<file path="src/rtl/wb_ctrl_mw_pkg.sv">
// Shared writeback-stage types: memory op encodings and the per-lane held-instruction record.
package wb_ctrl_mw_pkg;

  localparam int unsigned XLEN   = 32;
  localparam int unsigned REG_AW = 5;

  typedef enum logic [1:0] {
    MEM_NOP    = 2'd0,
    MEM_LOAD_S = 2'd1,
    MEM_LOAD_U = 2'd2,
    MEM_STORE  = 2'd3
  } mem_type_t;

  typedef enum logic [1:0] {
    MEM_BYTE = 2'd0,
    MEM_HALF = 2'd1,
    MEM_WORD = 2'd2
  } mem_size_t;

  typedef struct packed {
    logic [31:0]       pc;
    logic [XLEN-1:0]   result;
    mem_type_t         mtype;
    mem_size_t         msize;
    logic [REG_AW-1:0] dest;
  } wb_lane_t;

  function automatic logic is_load(mem_type_t t);
    return (t == MEM_LOAD_S) || (t == MEM_LOAD_U);
  endfunction

endpackage

</file>
<file path="src/rtl/wb_ctrl_mw_load_align.sv">
// Load data aligner: picks the addressed byte/half out of a 32-bit word and extends it.
module load_align
  import wb_ctrl_mw_pkg::*;
(
  input  logic [31:0] rdata,
  input  logic [1:0]  addr,
  input  mem_size_t   size,
  input  logic        sign_ext,
  output logic [31:0] result
);

  logic [7:0]  byte_sel;
  logic [15:0] half_sel;

  always_comb begin
    unique case (addr)
      2'd0:    byte_sel = rdata[7:0];
      2'd1:    byte_sel = rdata[15:8];
      2'd2:    byte_sel = rdata[23:16];
      default: byte_sel = rdata[31:24];
    endcase
    half_sel = addr[1] ? rdata[31:16] : rdata[15:0];

    case (size)
      MEM_BYTE: result = {{24{sign_ext & byte_sel[7]}}, byte_sel};
      MEM_HALF: result = {{16{sign_ext & half_sel[15]}}, half_sel};
      default:  result = rdata;
    endcase
  end

endmodule

</file>
<file path="src/rtl/wb_ctrl_mw.sv">
// Multi-lane writeback stage: holds one in-order group, collects in-order load responses
// into per-lane buffers, and commits the whole group atomically to the register file.
module wb_ctrl_mw
  import wb_ctrl_mw_pkg::*;
#(
  parameter int unsigned LANES  = 2,
  parameter int unsigned DATA_W = XLEN,
  parameter int unsigned RA_W   = REG_AW
) (
  input  logic                    clk,
  input  logic                    reset,
  input  logic                    mem_ready,
  input  logic                    allowout,
  input  logic [LANES-1:0]        mem_valid,
  input  logic [LANES*32-1:0]     mem_pc,
  input  logic [LANES*DATA_W-1:0] mem_result,
  input  mem_type_t [LANES-1:0]   mem_mem_type,
  input  mem_size_t [LANES-1:0]   mem_mem_size,
  input  logic [LANES*RA_W-1:0]   mem_dest,
  input  logic                    mmu_data_ok,
  input  logic [31:0]             mmu_rdata,
  output logic [LANES-1:0]        wb_valid,
  output logic                    wb_ready,
  output logic                    wb_stall,
  output logic [LANES-1:0]        rf_we,
  output logic [LANES*RA_W-1:0]   rf_waddr,
  output logic [LANES*DATA_W-1:0] rf_wdata,
  output logic [LANES-1:0]        wb_forwardable,
  output logic [LANES*32-1:0]     wb_pc,
  output logic [LANES*RA_W-1:0]   wb_dest,
  output logic [LANES*DATA_W-1:0] wb_result
);

  if (DATA_W != XLEN || RA_W != REG_AW) begin : g_bad_width
    $error("wb_ctrl_mw: DATA_W/RA_W must match the lane record widths");
  end

  wb_lane_t [LANES-1:0]        lane_q;
  logic [LANES-1:0]            valid_q, ld_done_q;
  logic [LANES-1:0][31:0]      ld_data_q;
  logic [LANES-1:0]            load_lane, pending, ptr_oh, lane_ok;
  logic [LANES-1:0][31:0]      raw_data, aligned;
  logic                        ptr_found;

  // Responses arrive in program order, so they always belong to the lowest pending lane.
  always_comb begin
    ptr_oh    = '0;
    ptr_found = 1'b0;
    for (int i = 0; i < LANES; i++) begin
      if (pending[i] && !ptr_found) begin
        ptr_oh[i] = 1'b1;
        ptr_found = 1'b1;
      end
    end
  end

  assign wb_ready = &lane_ok;
  assign wb_stall = (|valid_q) && (!wb_ready || !allowout);
  assign wb_valid = valid_q;

  always_ff @(posedge clk) begin
    if (reset) begin
      valid_q   <= '0;
      ld_done_q <= '0;
    end else if (!wb_stall) begin
      valid_q   <= mem_ready ? mem_valid : '0;
      ld_done_q <= '0;
    end else if (mmu_data_ok) begin
      ld_done_q <= ld_done_q | ptr_oh;
    end
  end

  always_ff @(posedge clk) begin
    for (int i = 0; i < LANES; i++) begin
      if (!wb_stall && mem_ready) begin
        lane_q[i] <= '{pc:     mem_pc[i*32 +: 32],
                       result: mem_result[i*DATA_W +: DATA_W],
                       mtype:  mem_mem_type[i],
                       msize:  mem_mem_size[i],
                       dest:   mem_dest[i*RA_W +: RA_W]};
      end
      // Captured only while stalled; an unstalled cycle commits straight from the bypass.
      if (wb_stall && mmu_data_ok && ptr_oh[i]) begin
        ld_data_q[i] <= mmu_rdata;
      end
    end
  end

  for (genvar i = 0; i < LANES; i++) begin : g_lane
    assign load_lane[i] = valid_q[i] && is_load(lane_q[i].mtype);
    assign pending[i]   = load_lane[i] && !ld_done_q[i];
    assign lane_ok[i]   = !load_lane[i] || ld_done_q[i] || (ptr_oh[i] && mmu_data_ok);
    assign raw_data[i]  = ld_done_q[i] ? ld_data_q[i] : mmu_rdata;

    load_align u_align (
      .rdata    (raw_data[i]),
      .addr     (lane_q[i].result[1:0]),
      .size     (lane_q[i].msize),
      .sign_ext (lane_q[i].mtype == MEM_LOAD_S),
      .result   (aligned[i])
    );

    assign rf_we[i]                       = allowout && wb_ready && valid_q[i] &&
                                            (lane_q[i].dest != '0);
    assign rf_waddr[i*RA_W +: RA_W]       = lane_q[i].dest;
    assign rf_wdata[i*DATA_W +: DATA_W]   = load_lane[i] ? aligned[i] : lane_q[i].result;
    assign wb_forwardable[i]              = valid_q[i] &&
                                            (!is_load(lane_q[i].mtype) || ld_done_q[i]);
    assign wb_pc[i*32 +: 32]              = lane_q[i].pc;
    assign wb_dest[i*RA_W +: RA_W]        = lane_q[i].dest;
    assign wb_result[i*DATA_W +: DATA_W]  = (load_lane[i] && ld_done_q[i]) ? aligned[i] :
                                            lane_q[i].result;
  end

endmodule
</file>
<file path="config.mk">
export PLATFORM = asap7
export DESIGN_NAME = wb_ctrl_mw
export DESIGN_NICKNAME = d
export VERILOG_FILES = /design/src/rtl/wb_ctrl_mw_pkg.sv /design/src/rtl/wb_ctrl_mw_load_align.sv /design/src/rtl/wb_ctrl_mw.sv
export SDC_FILE = /design/constraint.sdc
export NUM_CORES = 1
export LEC_CHECK = 0
export BUFFER_PORTS_ARGS = -buffer_cell BUFx2_ASAP7_75t_R
export CAP_MARGIN = 10
export CORE_AREA = 2.5 2.5 21.1 21.3
export CORNER = BC
export CTS_BUF_LIST = BUFx8_ASAP7_75t_R
export DETAILED_ROUTE_END_ITERATION = 10
export DIE_AREA = 0 0 23.6 23.8
export PLACE_DENSITY = 0.88
export RECOVER_POWER = 25
export SLEW_MARGIN = 20
export SYNTH_ARGS = -nofsm -noshare
export SYNTH_HDL_FRONTEND = slang
export SYNTH_SLANG_ARGS = --single-unit
</file>
<file path="constraint.sdc">
# times in ps, capacitances in fF
create_clock -name clk -period 248 [get_ports clk]
set_input_delay 12.4 -clock clk [delete_from_list [all_inputs] [get_ports clk]]
set_output_delay 12.4 -clock clk [all_outputs]
set_load 2 [all_outputs]
</file>
## Yosys cells after proc, flatten, opt, wreduce, memory -nomap -nowiden

Cells that the tools add are included.

- Equal/unequal tests: 10
- Mux-type cells: 15
- Bitwise gates (word level): 6
- Reductions and logical operators: 49

Operators by type and width:

| kind | count |
|---|---|
| 32-bit two-way mux | 6 |
| 32-bit one-hot mux with 2 select lines | 2 |
| 8-bit one-hot mux with 3 select lines | 2 |
| 16-bit two-way mux | 2 |
| 1-bit logical AND | 21 |
| 2-bit by 1-bit equality test with 1-bit output (second input constant) | 6 |
| 1-bit zero test | 10 |
| 5-bit nonzero test | 2 |
| 1-bit logical OR | 9 |
| 2-bit equality test (second input constant) | 4 |
| 2-bit zero test | 4 |
| 1-bit AND | 4 |
| 2-bit OR reduction | 2 |
| 1-bit two-way mux | 2 |
| 2-bit two-way mux | 1 |
| 2-bit OR | 1 |
| 2-bit AND reduction | 1 |
| 1-bit inverter | 1 |

- Register bits after elaboration: 214
- Input bits: 185
- Output and inout bits: 220
- Logic and storage cells: 94

## Longest topological paths before layout

Gate-level depths: netlist (run 1).

- Depth after elaboration: 16
- Depth in mapped cells: 9

## Modules after synthesis

Synthesis (run 1) repeated with hierarchy kept, for this count alone.

- Cells, all modules: 1644
- Area, all modules: 189.467 µm²

Modules (own cells, without submodules):

| module | instances | cells each | area each (µm²) | seq. area each (µm²) |
|---|---|---|---|---|
| wb_ctrl_mw | 1 | 1398 | 161.998 | 62.402 |
| load_align | 2 | 123 | 13.734 | 0.000 |

## Worst setup path before layout (run 1)

Ideal clock, no wire load.

- Path kind: register to register
- From: register lane_q[8] (netlist bit)
- To: register lane_q[100] (netlist bit)
- Arrival time: 203.1 ps
- Required time: 233.0 ps
- Path slack: 29.8 ps
- Stages on the path, launching flop included: 8
- Buffers on the path: 2
- Clock period less this slack: 218.2 ps
- Cells stage by stage: DFFHQNx1 -> XNOR2x1 -> OR3x2 -> AO32x2 -> NOR2x2 -> BUFx4f -> BUFx4f -> OA21x2

- Word-level cells in the longest chain between the ends: 16

RTL lines:

| element | RTL line | source |
|---|---|---|
| start, declared | wb_ctrl_mw.sv:38 | `wb_lane_t [LANES-1:0] lane_q;` |
| start signal, assigned by index | wb_ctrl_mw.sv:76 | `lane_q[i] <= '{pc: mem_pc[i*32 +: 32],` |
| 2-bit by 1-bit equality test with 1-bit output or 2-bit equality test (tied branches) | wb_ctrl_mw_pkg.sv:29 | `return (t == MEM_LOAD_S) \|\| (t == MEM_LOAD_U);` |
| 1-bit logical OR (*) | wb_ctrl_mw_pkg.sv:29 |  |
| 1-bit logical AND (*) | wb_ctrl_mw.sv:90 | `assign load_lane[i] = valid_q[i] && is_load(lane_q[i].mtype);` |
| 1-bit logical AND | wb_ctrl_mw.sv:91 | `assign pending[i] = load_lane[i] && !ld_done_q[i];` |
| 1-bit two-way mux | wb_ctrl_mw.sv:50 | `if (pending[i] && !ptr_found) begin` |
| 1-bit zero test | wb_ctrl_mw.sv:50 |  |
| 1-bit logical AND | wb_ctrl_mw.sv:50 |  |
| 1-bit two-way mux | wb_ctrl_mw.sv:50 |  |
| 1-bit logical AND | wb_ctrl_mw.sv:92 | `assign lane_ok[i] = !load_lane[i] \|\| ld_done_q[i] \|\| (ptr_oh[i] && mmu_data_ok);` |
| 1-bit logical OR | wb_ctrl_mw.sv:92 |  |
| 2-bit AND reduction (*) | wb_ctrl_mw.sv:57 | `assign wb_ready = &lane_ok;` |
| 1-bit zero test (*) | wb_ctrl_mw.sv:58 | `assign wb_stall = (\|valid_q) && (!wb_ready \|\| !allowout);` |
| 1-bit logical OR (*) | wb_ctrl_mw.sv:58 |  |
| 1-bit logical AND (*) | wb_ctrl_mw.sv:58 |  |
| 1-bit zero test (*) | wb_ctrl_mw.sv:75 | `if (!wb_stall && mem_ready) begin` |
| 1-bit logical AND (*) | wb_ctrl_mw.sv:75 |  |

Every way passes the cells marked *; elsewhere a longest branch is shown, timed or not.
A chain may end at the register's enable or synchronous reset.

## Final worst setup path (run 1)

- From: register ld_done_q[0]
- To: output rf_wdata[27]

- Word-level cells in the longest chain between the ends: 5

RTL lines:

| element | RTL line | source |
|---|---|---|
| start, declared | wb_ctrl_mw.sv:39 | `logic [LANES-1:0] valid_q, ld_done_q;` |
| start signal, assigned | wb_ctrl_mw.sv:69 | `ld_done_q <= ld_done_q \| ptr_oh;` |
| 32-bit two-way mux (*) | wb_ctrl_mw.sv:93 | `assign raw_data[i] = ld_done_q[i] ? ld_data_q[i] : mmu_rdata;` |
| 8-bit one-hot mux with 3 select lines or 16-bit two-way mux (tied branches) | wb_ctrl_mw_load_align.sv:16, wb_ctrl_mw_load_align.sv:22 |  |
| 1-bit AND, on equally long branches | wb_ctrl_mw_load_align.sv:25, wb_ctrl_mw_load_align.sv:26 |  |
| 32-bit one-hot mux with 2 select lines (*) | wb_ctrl_mw_load_align.sv:24 | `case (size)` |
| 32-bit two-way mux (*) | wb_ctrl_mw.sv:106 | `assign rf_wdata[i*DATA_W +: DATA_W] = load_lane[i] ? aligned[i] : lane_q[i].result;` |
| end, declared | wb_ctrl_mw.sv:27 | `output logic [LANES*DATA_W-1:0] rf_wdata,` |

Marked as above.

==> flow_summary.yaml, run 1 <==
synthesis:
  avgSynthCellArea_um2: 0.120
  yosysUniqueCellTypes: 37
  ys_warn_count: 1
  postSynthCellCount: 1596
  netlist_area_um2: 191
  synth_seq_cells: 214
  ys_seq_area_share_pct: 32.6
  synth_top_cell_by_area: "DFFHQNx1"
  synth_top_area_share_pct: 32.6
  ys_top_cells_by_area: "DFFHQNx1 (33%), OA21x2 (14%), AOI22x1 (7.3%)"
  syn_nets: 1781
drt:
  drt-pass1-iter-count: 4
  route.detailed.drc: 0
  totalWireLength_mm: 8.34
  initialDrtViolationCount: 676
  wire_per_inst_um: 3.03
  wl_m2_mm: 2.10
  detailroute.wirelength.m4_mm: 1.45
  wl_m3_mm: 4.02
  ant_nets: 0
  avgViaCountPerCell: 7.82
  vias: 21500
power_and_ir_drop:
  total_leakage_power_nw: 186
  p_seq_share_pct: 35.6
  power_density_mw_per_mm2: 23200
  ir_drop_uv: 8230
  pwr-share-comb_pct: 48.0
  power_mw: 6.47
  sw_frac_of_total_pct: 35.3
  p_int_mw: 4.19
  netSwitchingPower_mw: 2.29
  clock_power_share_pct: 16.4
worst_setup_path:
  worstReg2RegStart: "ld_done_q[0]"
  endpoint: "rf_wdata[27]"
  cp-start-kind: "flop"
  r2r_cells: 8
  critPathLaunch: "ld_done_q[0]"
  cp-end-kind: "primary output"
  cp.arrival_ps: 297
  critical_path_required_ps: 236
  critPathKind: "flop to primary output"
  r2r_end: "wb_pc[45]"
  reg2reg_setup_slack_ps: -13
  cp_max_fo: 11
cts:
  htreeDepth: 1
  cts_root_buf: "BUFx8"
  clock_sinks: 214
  cts_tree: "done"
  clock_latency_ps: 65
  cts_made_buffers: 25
  cts_buffer_depth: 3
  clk_pin_slew_ps: 14
finish:
  area_growth_pct: 45.7
  num-fill-cells: 1117
  ff_latch_area_um2: 62.5
  diodes: 0
  fin_area_um2: 279
  final_cell_mix: "BUFx2 (976), OA21x2 (260), DFFHQNx1 (209), INVx1 (167), BUFx3 (167)"
  drive_above_1_share_pct: 64.7
  fin_nets: 2784
  multi_input_area_um2: 105
  layout_commonest_cell: "BUFx2"
  postLayoutCoreUtil_pct: 82.0
  final_cells: 2754
timing:
  rsz0062_at_grt: "true"
  finalCritPeriodShare_pct: 125
  setup_viol: 209
  whs_ps: -1.49
  maxSlewHeadroom_pct: 66.6
  layout_setup_ws_ps: -61.1
  maxSlewViolCount: 0
  max_freq_mhz: 3240
  worstMarginPinSlew_ps: 107
  hold_violations: 4
  finClkSkew_ps: 4.69
  min_period_ps: 309
floorplanning:
  dieArea_um2: 562
  core_area_um2: 340
  die_h_um: 23.8
  io_pins: 405
  die_w_um: 23.6
  initial_core_util_pct: 56.3
  num_rows: 68
global_route:
  grt_first_pass_wirelength_mm: 10.2
  overflow: 0
  grt_max_degree: 57
  grt_use_total_pct: 14.3
  grt_pass1_vias: 17500
place:
  place_ws_ps: 11.0
  gp_congestion: 0.612
  dp_cells: 1982
  detailed_place_hpwl_mm: 4.68
  port_buffers: 404
  dpl_cell_area_um2: 214
worst_hold_path:
  hp-class: "input port to flop"
flow_run:
  cap_violations: 0
run_status:
  run_status: "finished with violations"
  violations: "hold timing, setup timing"
## how the worst min path moves through the flow
| stage | start | endpoint | slack (ps) | cells past startpoint |
|---|---|---|---|---|
| 4_1_cts | mmu_rdata[4] | ld_data_q[4] | -33 | 2 |
| 6_report | mmu_rdata[23] | ld_data_q[55] | -1 | 4 |
| 3_5_place_dp | mem_pc[49] | wb_pc[49] | 30 | 2 |
| 2_1_floorplan | mmu_rdata[0] | ld_data_q[32] | 16 | 1 |
| 3_3_place_gp | mem_pc[4] | wb_pc[4] | 29 | 2 |
| 5_1_grt | mem_pc[8] | wb_pc[8] | -1 | 5 |
## cell families after synthesis
logic type	count (synthesis)	synth area share (%)
compound gates	545	33.0
xor+xnor	2	0.175
fa+ha+maj	1	0.0686
buf+inv	375	13.0
flops	214	32.6
simple gates	459	21.2
## flip-flops by register name, summed over array words and instances, names as in the netlist
| register | cells |
|---|---|
| lane_q | 72 |
| ld_data_q | 64 |
| wb_pc | 64 |
| rf_waddr | 10 |
| ld_done_q | 2 |
| wb_valid | 2 |
## metal layers
metal	up-vias	share of wire, %	track usage (%)
M1	7382	-	-
M2	10800	25	26.3
M3	2740	48	29.4
M4	595	17	7.20
M5	14	9.0	7.01
M6	6	0.084	0
M7	-	0.17	0
## power groups by stage
stage               registers, mW  logic, mW  clock network [mW]
floorplan                    2.25       1.94                   0
global placement             2.30       2.36                   0
detailed placement           2.31       2.39                   0
CTS                          2.27       2.77                1.04
global route                 2.31       3.18                1.09
finish                       2.30       3.11                1.07
## through the flow
step	hold WS (ps)	setup TNS, ps
detailed placement	29.6	0
finish	-1.49	-5999
CTS	-33.2	-4706
floorplan	16.0	0
global route	-0.974	-6521
global placement	29.5	0
## synthesized netlist by cell type, drive strengths merged
cell / n
OA22: 13
AO211: 2
AND3: 7
INV: 160
BUF: 215
AND2: 78
OA31: 6
AO32: 13
OR5: 1
NOR2: 42
AO221: 9
OR3: 159
AND4: 14
AO21: 67
AOI21: 43
XNOR2: 2
AO33: 1
OA21: 260
OA211: 26
AO31: 7
AOI22: 96
DFFHQN: 214
OR2: 43
AOI211: 2
NAND2: 112
MAJ: 1
OR4: 3
## final cells by class
class,instances,area share (%)
tap,136,1.42
multi-input combinational,1007,37.8
clock buffer,29,1.82
inverter,160,2.53
timing repair buffer,1191,33.7
sequential,214,22.4
clock inverter,17,0.324
## worst max-delay path, cell delays in order (launching register included)
cell and delay, ps:
DFFHQNx2 52, BUFx3 19, OR2x2 18, AO33x2 29
OR4x1 26, AO21x2 29, BUFx12f 18, AOI22x1 15
BUFx3 18
## what timing repair did
action | CTS | global route
endpoints found under the hold margin | 214 | 189
gates resized for setup | 173 | 35
cloned | 7 | 4
setup endpoints to repair | 131 | 225
setup buffers | 12 | 7
pin swaps | 27 | 19
hold buffers | 412 | 284
Note: power is estimated with default switching activity, not from simulation.
==> run 2: changes to the inputs <==
--- a/config.mk
+++ b/config.mk
@@ -10,8 +10,10 @@
 export CORE_AREA = 2.5 2.5 21.1 21.3
 export CORNER = BC
 export CTS_BUF_LIST = BUFx8_ASAP7_75t_R
+export CTS_CLUSTER_DIAMETER = 30
 export DETAILED_ROUTE_END_ITERATION = 10
 export DIE_AREA = 0 0 23.6 23.8
+export HOLD_SLACK_MARGIN = 2.0
 export PLACE_DENSITY = 0.88
 export RECOVER_POWER = 25
 export SLEW_MARGIN = 20
==> run 2 against run 1 <==
  * The flow finishes with violations (setup timing)
  * Global-route usage about the same
  * Flip-flop and latch count did not move
  * Setup slack got worse by 0.10 ps
  * Power rose by 0.13%
  * Fmax barely moved
  * Critical path depth shrank 1
  * Non-clock buffer count rose by 31
  * Cell area is 0.94% higher
  * Sequential power barely moved
  * Clock skew is 0.90 ps higher
  * Via count increased by 0.75%
  * Final cell count increased by 1.1%
  * Highest routed layer unchanged
==> flow_summary.yaml, run 2 (synthesis gave the netlist of run 1 again) <==
timing:
  maxSlewHeadroom_pct: 69.8
  max_freq_mhz: 3230
  layout_setup_ws_ps: -61.2
  min_period_ps: 309
  finalCritPeriodShare_pct: 125
  worstMarginPinSlew_ps: 96.5
  hold_violations: 0
  rsz0062_at_grt: "true"
  setup_tns_ps: -5802
  finClkSkew_ps: 5.59
  maxSlewViolCount: 0
  setup_viol: 193
finish:
  fin_area_um2: 281
  layout_commonest_cell: "BUFx2"
  area_growth_pct: 47.0
  final_cell_mix: "BUFx2 (1007), OA21x2 (260), DFFHQNx1 (209), INVx1 (167), BUFx3 (164)"
  regMostFlops: "lane_q"
  largest_reg_flops: 72
  diodes: 0
  num-fill-cells: 1098
  drive_above_1_share_pct: 65.2
  fin_nets: 2815
power_and_ir_drop:
  total_leakage_power_nw: 188
  power_mw: 6.48
  power_density_mw_per_mm2: 23000
  netSwitchingPower_mw: 2.30
  ir_drop_uv: 8140
  p_seq_share_pct: 35.6
  pwr-share-comb_pct: 47.9
  p_int_mw: 4.18
  clock_power_share_pct: 16.5
  sw_frac_of_total_pct: 35.5
cts:
  htreeDepth: 1
  clock_latency_ps: 65
  cts_root_buf: "BUFx8"
  cts_made_buffers: 25
  clock_sinks: 214
  clk_pin_slew_ps: 14
  cts_tree: "done"
  cts_buffer_depth: 3
worst_setup_path:
  reg2reg_setup_slack_ps: -14
  r2r_cells: 7
  cp.arrival_ps: 297
  worstReg2RegStart: "ld_done_q[0]"
  cp_max_fo: 8
  cp-start-kind: "flop"
  critical_path_required_ps: 236
  critPathKind: "flop to primary output"
  r2r_end: "lane_q[97]"
  cp-end-kind: "primary output"
floorplanning:
  dieArea_um2: 562
  die_w_um: 23.6
  die_h_um: 23.8
  num_rows: 68
  io_pins: 405
  core_area_um2: 340
  initial_core_util_pct: 56.3
place:
  dpl_cell_area_um2: 214
  port_buffers: 404
  detailed_place_hpwl_mm: 4.68
  place_ws_ps: 11.0
  gp_congestion: 0.612
worst_hold_path:
  hp-class: "input port to flop"
  min_to: "lane_q[9]"
  worstHoldStart: "mem_result[0]"
  worstHoldPathCells: 5
global_route:
  overflow: 0
  grt_max_degree: 57
  grt_first_pass_wirelength_mm: 10.2
  grt_use_total_pct: 14.3
  grt_pass1_vias: 17500
run_status:
  violations: "setup timing"
  run_status: "finished with violations"
drt:
  totalWireLength_mm: 8.46
  route.detailed.drc: 0
  drt-pass1-iter-count: 5
  initialDrtViolationCount: 657
  vias: 21700
  avgViaCountPerCell: 7.79
  ant_nets: 0
  wire_per_inst_um: 3.04
flow_run:
  cap_violations: 0
run 2: cell count changes in the layout (fill, tap and decap cells not counted), moves of 2 or more:
cell,before,now
BUFx3,167,164
BUFx2,976,1007
NAND2x2,3,5
NAND2x1,109,107
BUFx4f,2,4
run 2: how the worst max path moves through the flow:
| stage | start | endpoint | slack (ps) | cells past startpoint |
|---|---|---|---|---|
| 2_1_floorplan | lane_q[8] | lane_q[100] | 30 | 7 |
| 3_3_place_gp | ld_done_q[0] | wb_result[29] | 16 | 8 |
| 3_5_place_dp | lane_q[9] | wb_result[20] | 11 | 7 |
| 4_1_cts | ld_done_q[0] | rf_wdata[9] | -51 | 7 |
| 5_1_grt | lane_q[9] | rf_wdata[14] | -65 | 6 |
| 6_report | ld_done_q[0] | rf_wdata[14] | -61 | 7 |
run 2: final cells by class:
type	count	area [µm²]	share of cell area, %
repair buffers	1222	96.4	34.3
clock buffers	29	5.07	1.80
well taps	136	3.97	1.41
clock inverters	17	0.904	0.321
multi-input cells	1007	106	37.5
flip-flops and latches	214	62.5	22.2
inverters	160	7.04	2.50
run 2: timing repair:
item                                   CTS  global route
pin swaps                               27            40
hold buffers                           410           317
resized for setup                      173            37
gates cloned                             7             6
setup endpoints to repair              131           202
endpoints found under the hold margin  214           199
setup buffers                           12             6
run 2: power by group through the flow:
stage	sequential (mW)	combinational, mW	clock [mW]
floorplan	2.25	1.94	0
global placement	2.30	2.36	0
detailed placement	2.31	2.39	0
CTS	2.27	2.77	1.04
global route	2.32	3.17	1.09
finish	2.31	3.10	1.07
run 2: metrics by stage:
stage / util, % / hold WS, ps / cells
floorplan: - / 16.0 / 1596
global placement: 62.9 / 29.5 / 1982
detailed placement: 62.9 / 29.6 / 1982
CTS: 75.1 / -32.5 / 2457
global route: 82.8 / 2.66 / 2785
finish: 82.8 / 3.57 / 2785
run 2: worst max-delay path: stages, from the launching register on:
cell and delay [ps]:
DFFHQNx2 52, BUFx6f 20, NAND2x2 7, AO33x2 30
OR5x1 48, OA211x2 40, AOI21x1 12, BUFx3 18
run 2: routing by layer:
metal	track usage, %	wire, µm	vias to the layer above
M1	-	-	7444
M2	26.2	2110	10900
M3	29.5	4060	2744
M4	7.22	1480	603
M5	6.85	802	18
M6	0	8	2
M7	0	4	-
==> run 3: changes to the inputs <==
--- a/config.mk
+++ b/config.mk
@@ -5,7 +5,7 @@
 export SDC_FILE = /design/constraint.sdc
 export NUM_CORES = 1
 export LEC_CHECK = 0
-export BUFFER_PORTS_ARGS = -buffer_cell BUFx2_ASAP7_75t_R
+export BUFFER_PORTS_ARGS = -buffer_cell BUFx3_ASAP7_75t_R
 export CAP_MARGIN = 10
 export CORE_AREA = 2.5 2.5 21.1 21.3
 export CORNER = BC
==> run 3 against run 2 <==
  * Worst hold slack improved by 0.86 ps
  * Wire length is 10% higher
  * First-iteration DRC count is 6.2% higher
  * Count of clock-buffer cells in the layout up 2
  * Critical path depth unchanged
  * Clock power rose by 4%
  * The flow still finishes with violations (setup timing)
  * Combinational power rose by 8.1%
  * Global-route usage increased by 0.17 points
==> flow_summary.yaml, run 3 (synthesis gave the netlist of run 1 again) <==
run_status:
  run_status: "finished with violations"
  violations: "setup timing"
finish:
  drive_above_1_share_pct: 66.1
  fin_nets: 2877
  num-fill-cells: 999
  largest_reg_flops: 72
  final_cell_mix: "BUFx2 (752), BUFx3 (419), OA21x2 (260), DFFHQNx1 (209), INVx1 (161)"
  multi_input_area_um2: 106
  area_growth_pct: 55.8
  layout_commonest_cell: "BUFx2"
  regMostFlops: "lane_q"
  diodes: 0
  ff_latch_area_um2: 62.5
drt:
  avgViaCountPerCell: 7.99
  vias: 22700
  wire_per_inst_um: 3.28
  ant_nets: 0
  drt-pass1-iter-count: 4
  totalWireLength_mm: 9.32
  initialDrtViolationCount: 698
  route.detailed.drc: 0
timing:
  whs_ps: 4.43
  layout_setup_ws_ps: -54.7
  rsz0062_at_grt: "true"
  worstMarginPinSlew_ps: 105
  maxSlewHeadroom_pct: 67.2
  finalCritPeriodShare_pct: 122
  max_freq_mhz: 3300
  finClkSkew_ps: 4.64
  setup_viol: 307
  hold_violations: 0
  setup_tns_ps: -8597
  min_period_ps: 303
  maxSlewViolCount: 0
worst_setup_path:
  crit_chain: "BUFx3 > OR2x2 > AND4x1 > OR5x1 > OA211x2 > AOI21x1 > BUFx3"
  cp_common_cell: "BUFx3"
  cpMaxStageDelayCell: "DFFHQNx2"
  worst_path_largest_cell_delay_ps: 54
  critPathKind: "flop to primary output"
  cp-end-kind: "primary output"
  cp-start-kind: "flop"
  cp_max_fo: 8
  cp.arrival_ps: 290
  critical_path_required_ps: 236
cts:
  htreeDepth: 1
  cts_root_buf: "BUFx8"
  clk_pin_slew_ps: 12
  cts_made_buffers: 26
  cts_buffer_depth: 3
  clock_sinks: 214
  cts_tree: "done"
  clock_latency_ps: 65
place:
  detailed_place_hpwl_mm: 4.57
  port_buffers: 404
  gp_congestion: 0.586
power_and_ir_drop:
  ir_drop_uv: 8690
  total_leakage_power_nw: 205
  power_density_mw_per_mm2: 22700
global_route:
  grt_use_total_pct: 14.5
  grt_first_pass_wirelength_mm: 10.3
  grt_max_degree: 76
  overflow: 0
  grt_pass1_vias: 17500
floorplanning:
  die_h_um: 23.8
  num_rows: 68
  core_area_um2: 340
  dieArea_um2: 562
  die_w_um: 23.6
  initial_core_util_pct: 56.3
  io_pins: 405
worst_hold_path:
  hp-class: "input port to flop"
flow_run:
  cap_violations: 0
run 3: worst max-delay path, delay by kind of cell, from the launching register on:
kind / cells / cell delay (ps)
flops: 1 / 54
buf+inv: 2 / 38
compound gates: 2 / 50
simple gates: 3 / 82
run 3: layout make-up:
cell class | instances | area share [%]
timing repair buffer | 1282 | 37.9
clock inverter | 12 | 0.230
clock buffer | 31 | 1.82
tap | 136 | 1.33
inverter | 160 | 2.37
sequential | 214 | 20.9
multi-input combinational | 1008 | 35.4
run 3: per-layer routing:
| layer | vias up | global-route usage [%] | wire (µm) |
|---|---|---|---|
| M1 | 7565 | - | - |
| M2 | 11400 | 26.4 | 2230 |
| M3 | 2959 | 31.2 | 4580 |
| M4 | 744 | 7.07 | 1580 |
| M5 | 16 | 5.40 | 900 |
| M6 | 6 | 0.0215 | 14 |
| M7 | - | 0.151 | 20 |
run 3: timing repair:
action,in CTS,in global routing
setup endpoints to repair,131,283
hold buffers,411,315
pin swaps,58,63
resized for setup,96,101
endpoints found under the hold margin,214,157
gates cloned,9,36
setup buffers,21,33
run 3: final timing paths:
kind                            slack, ps            to  depth (start not counted)             from
worst min-delay path                    4    lane_q[79]                          5  mem_mem_size[3]
worst min register to register         45  ld_data_q[7]                          2     ld_data_q[7]
worst max-delay path                  -55  rf_wdata[12]                          7     ld_done_q[0]
worst max register to register        -35     wb_pc[38]                         12     ld_done_q[0]
run 3: power breakdown:
group          switching [mW]  internal (mW)  total [mW]
Sequential              0.354           1.96        2.31
Clock                   0.533          0.577        1.11
Combinational            1.50           1.85        3.35
run 3: metrics by stage:
stage	power, mW	worst slack [ps]	std cells	area [µm²]	utilization (%)
finish	6.77	-54.7	2843	298	87.7
global route	6.86	-58.7	2843	298	87.7
CTS	6.20	-43.7	2461	262	77.1
detailed placement	4.85	8.19	1977	220	64.6
global placement	4.82	11.6	1977	220	64.6
floorplan	4.20	29.8	1596	191	-
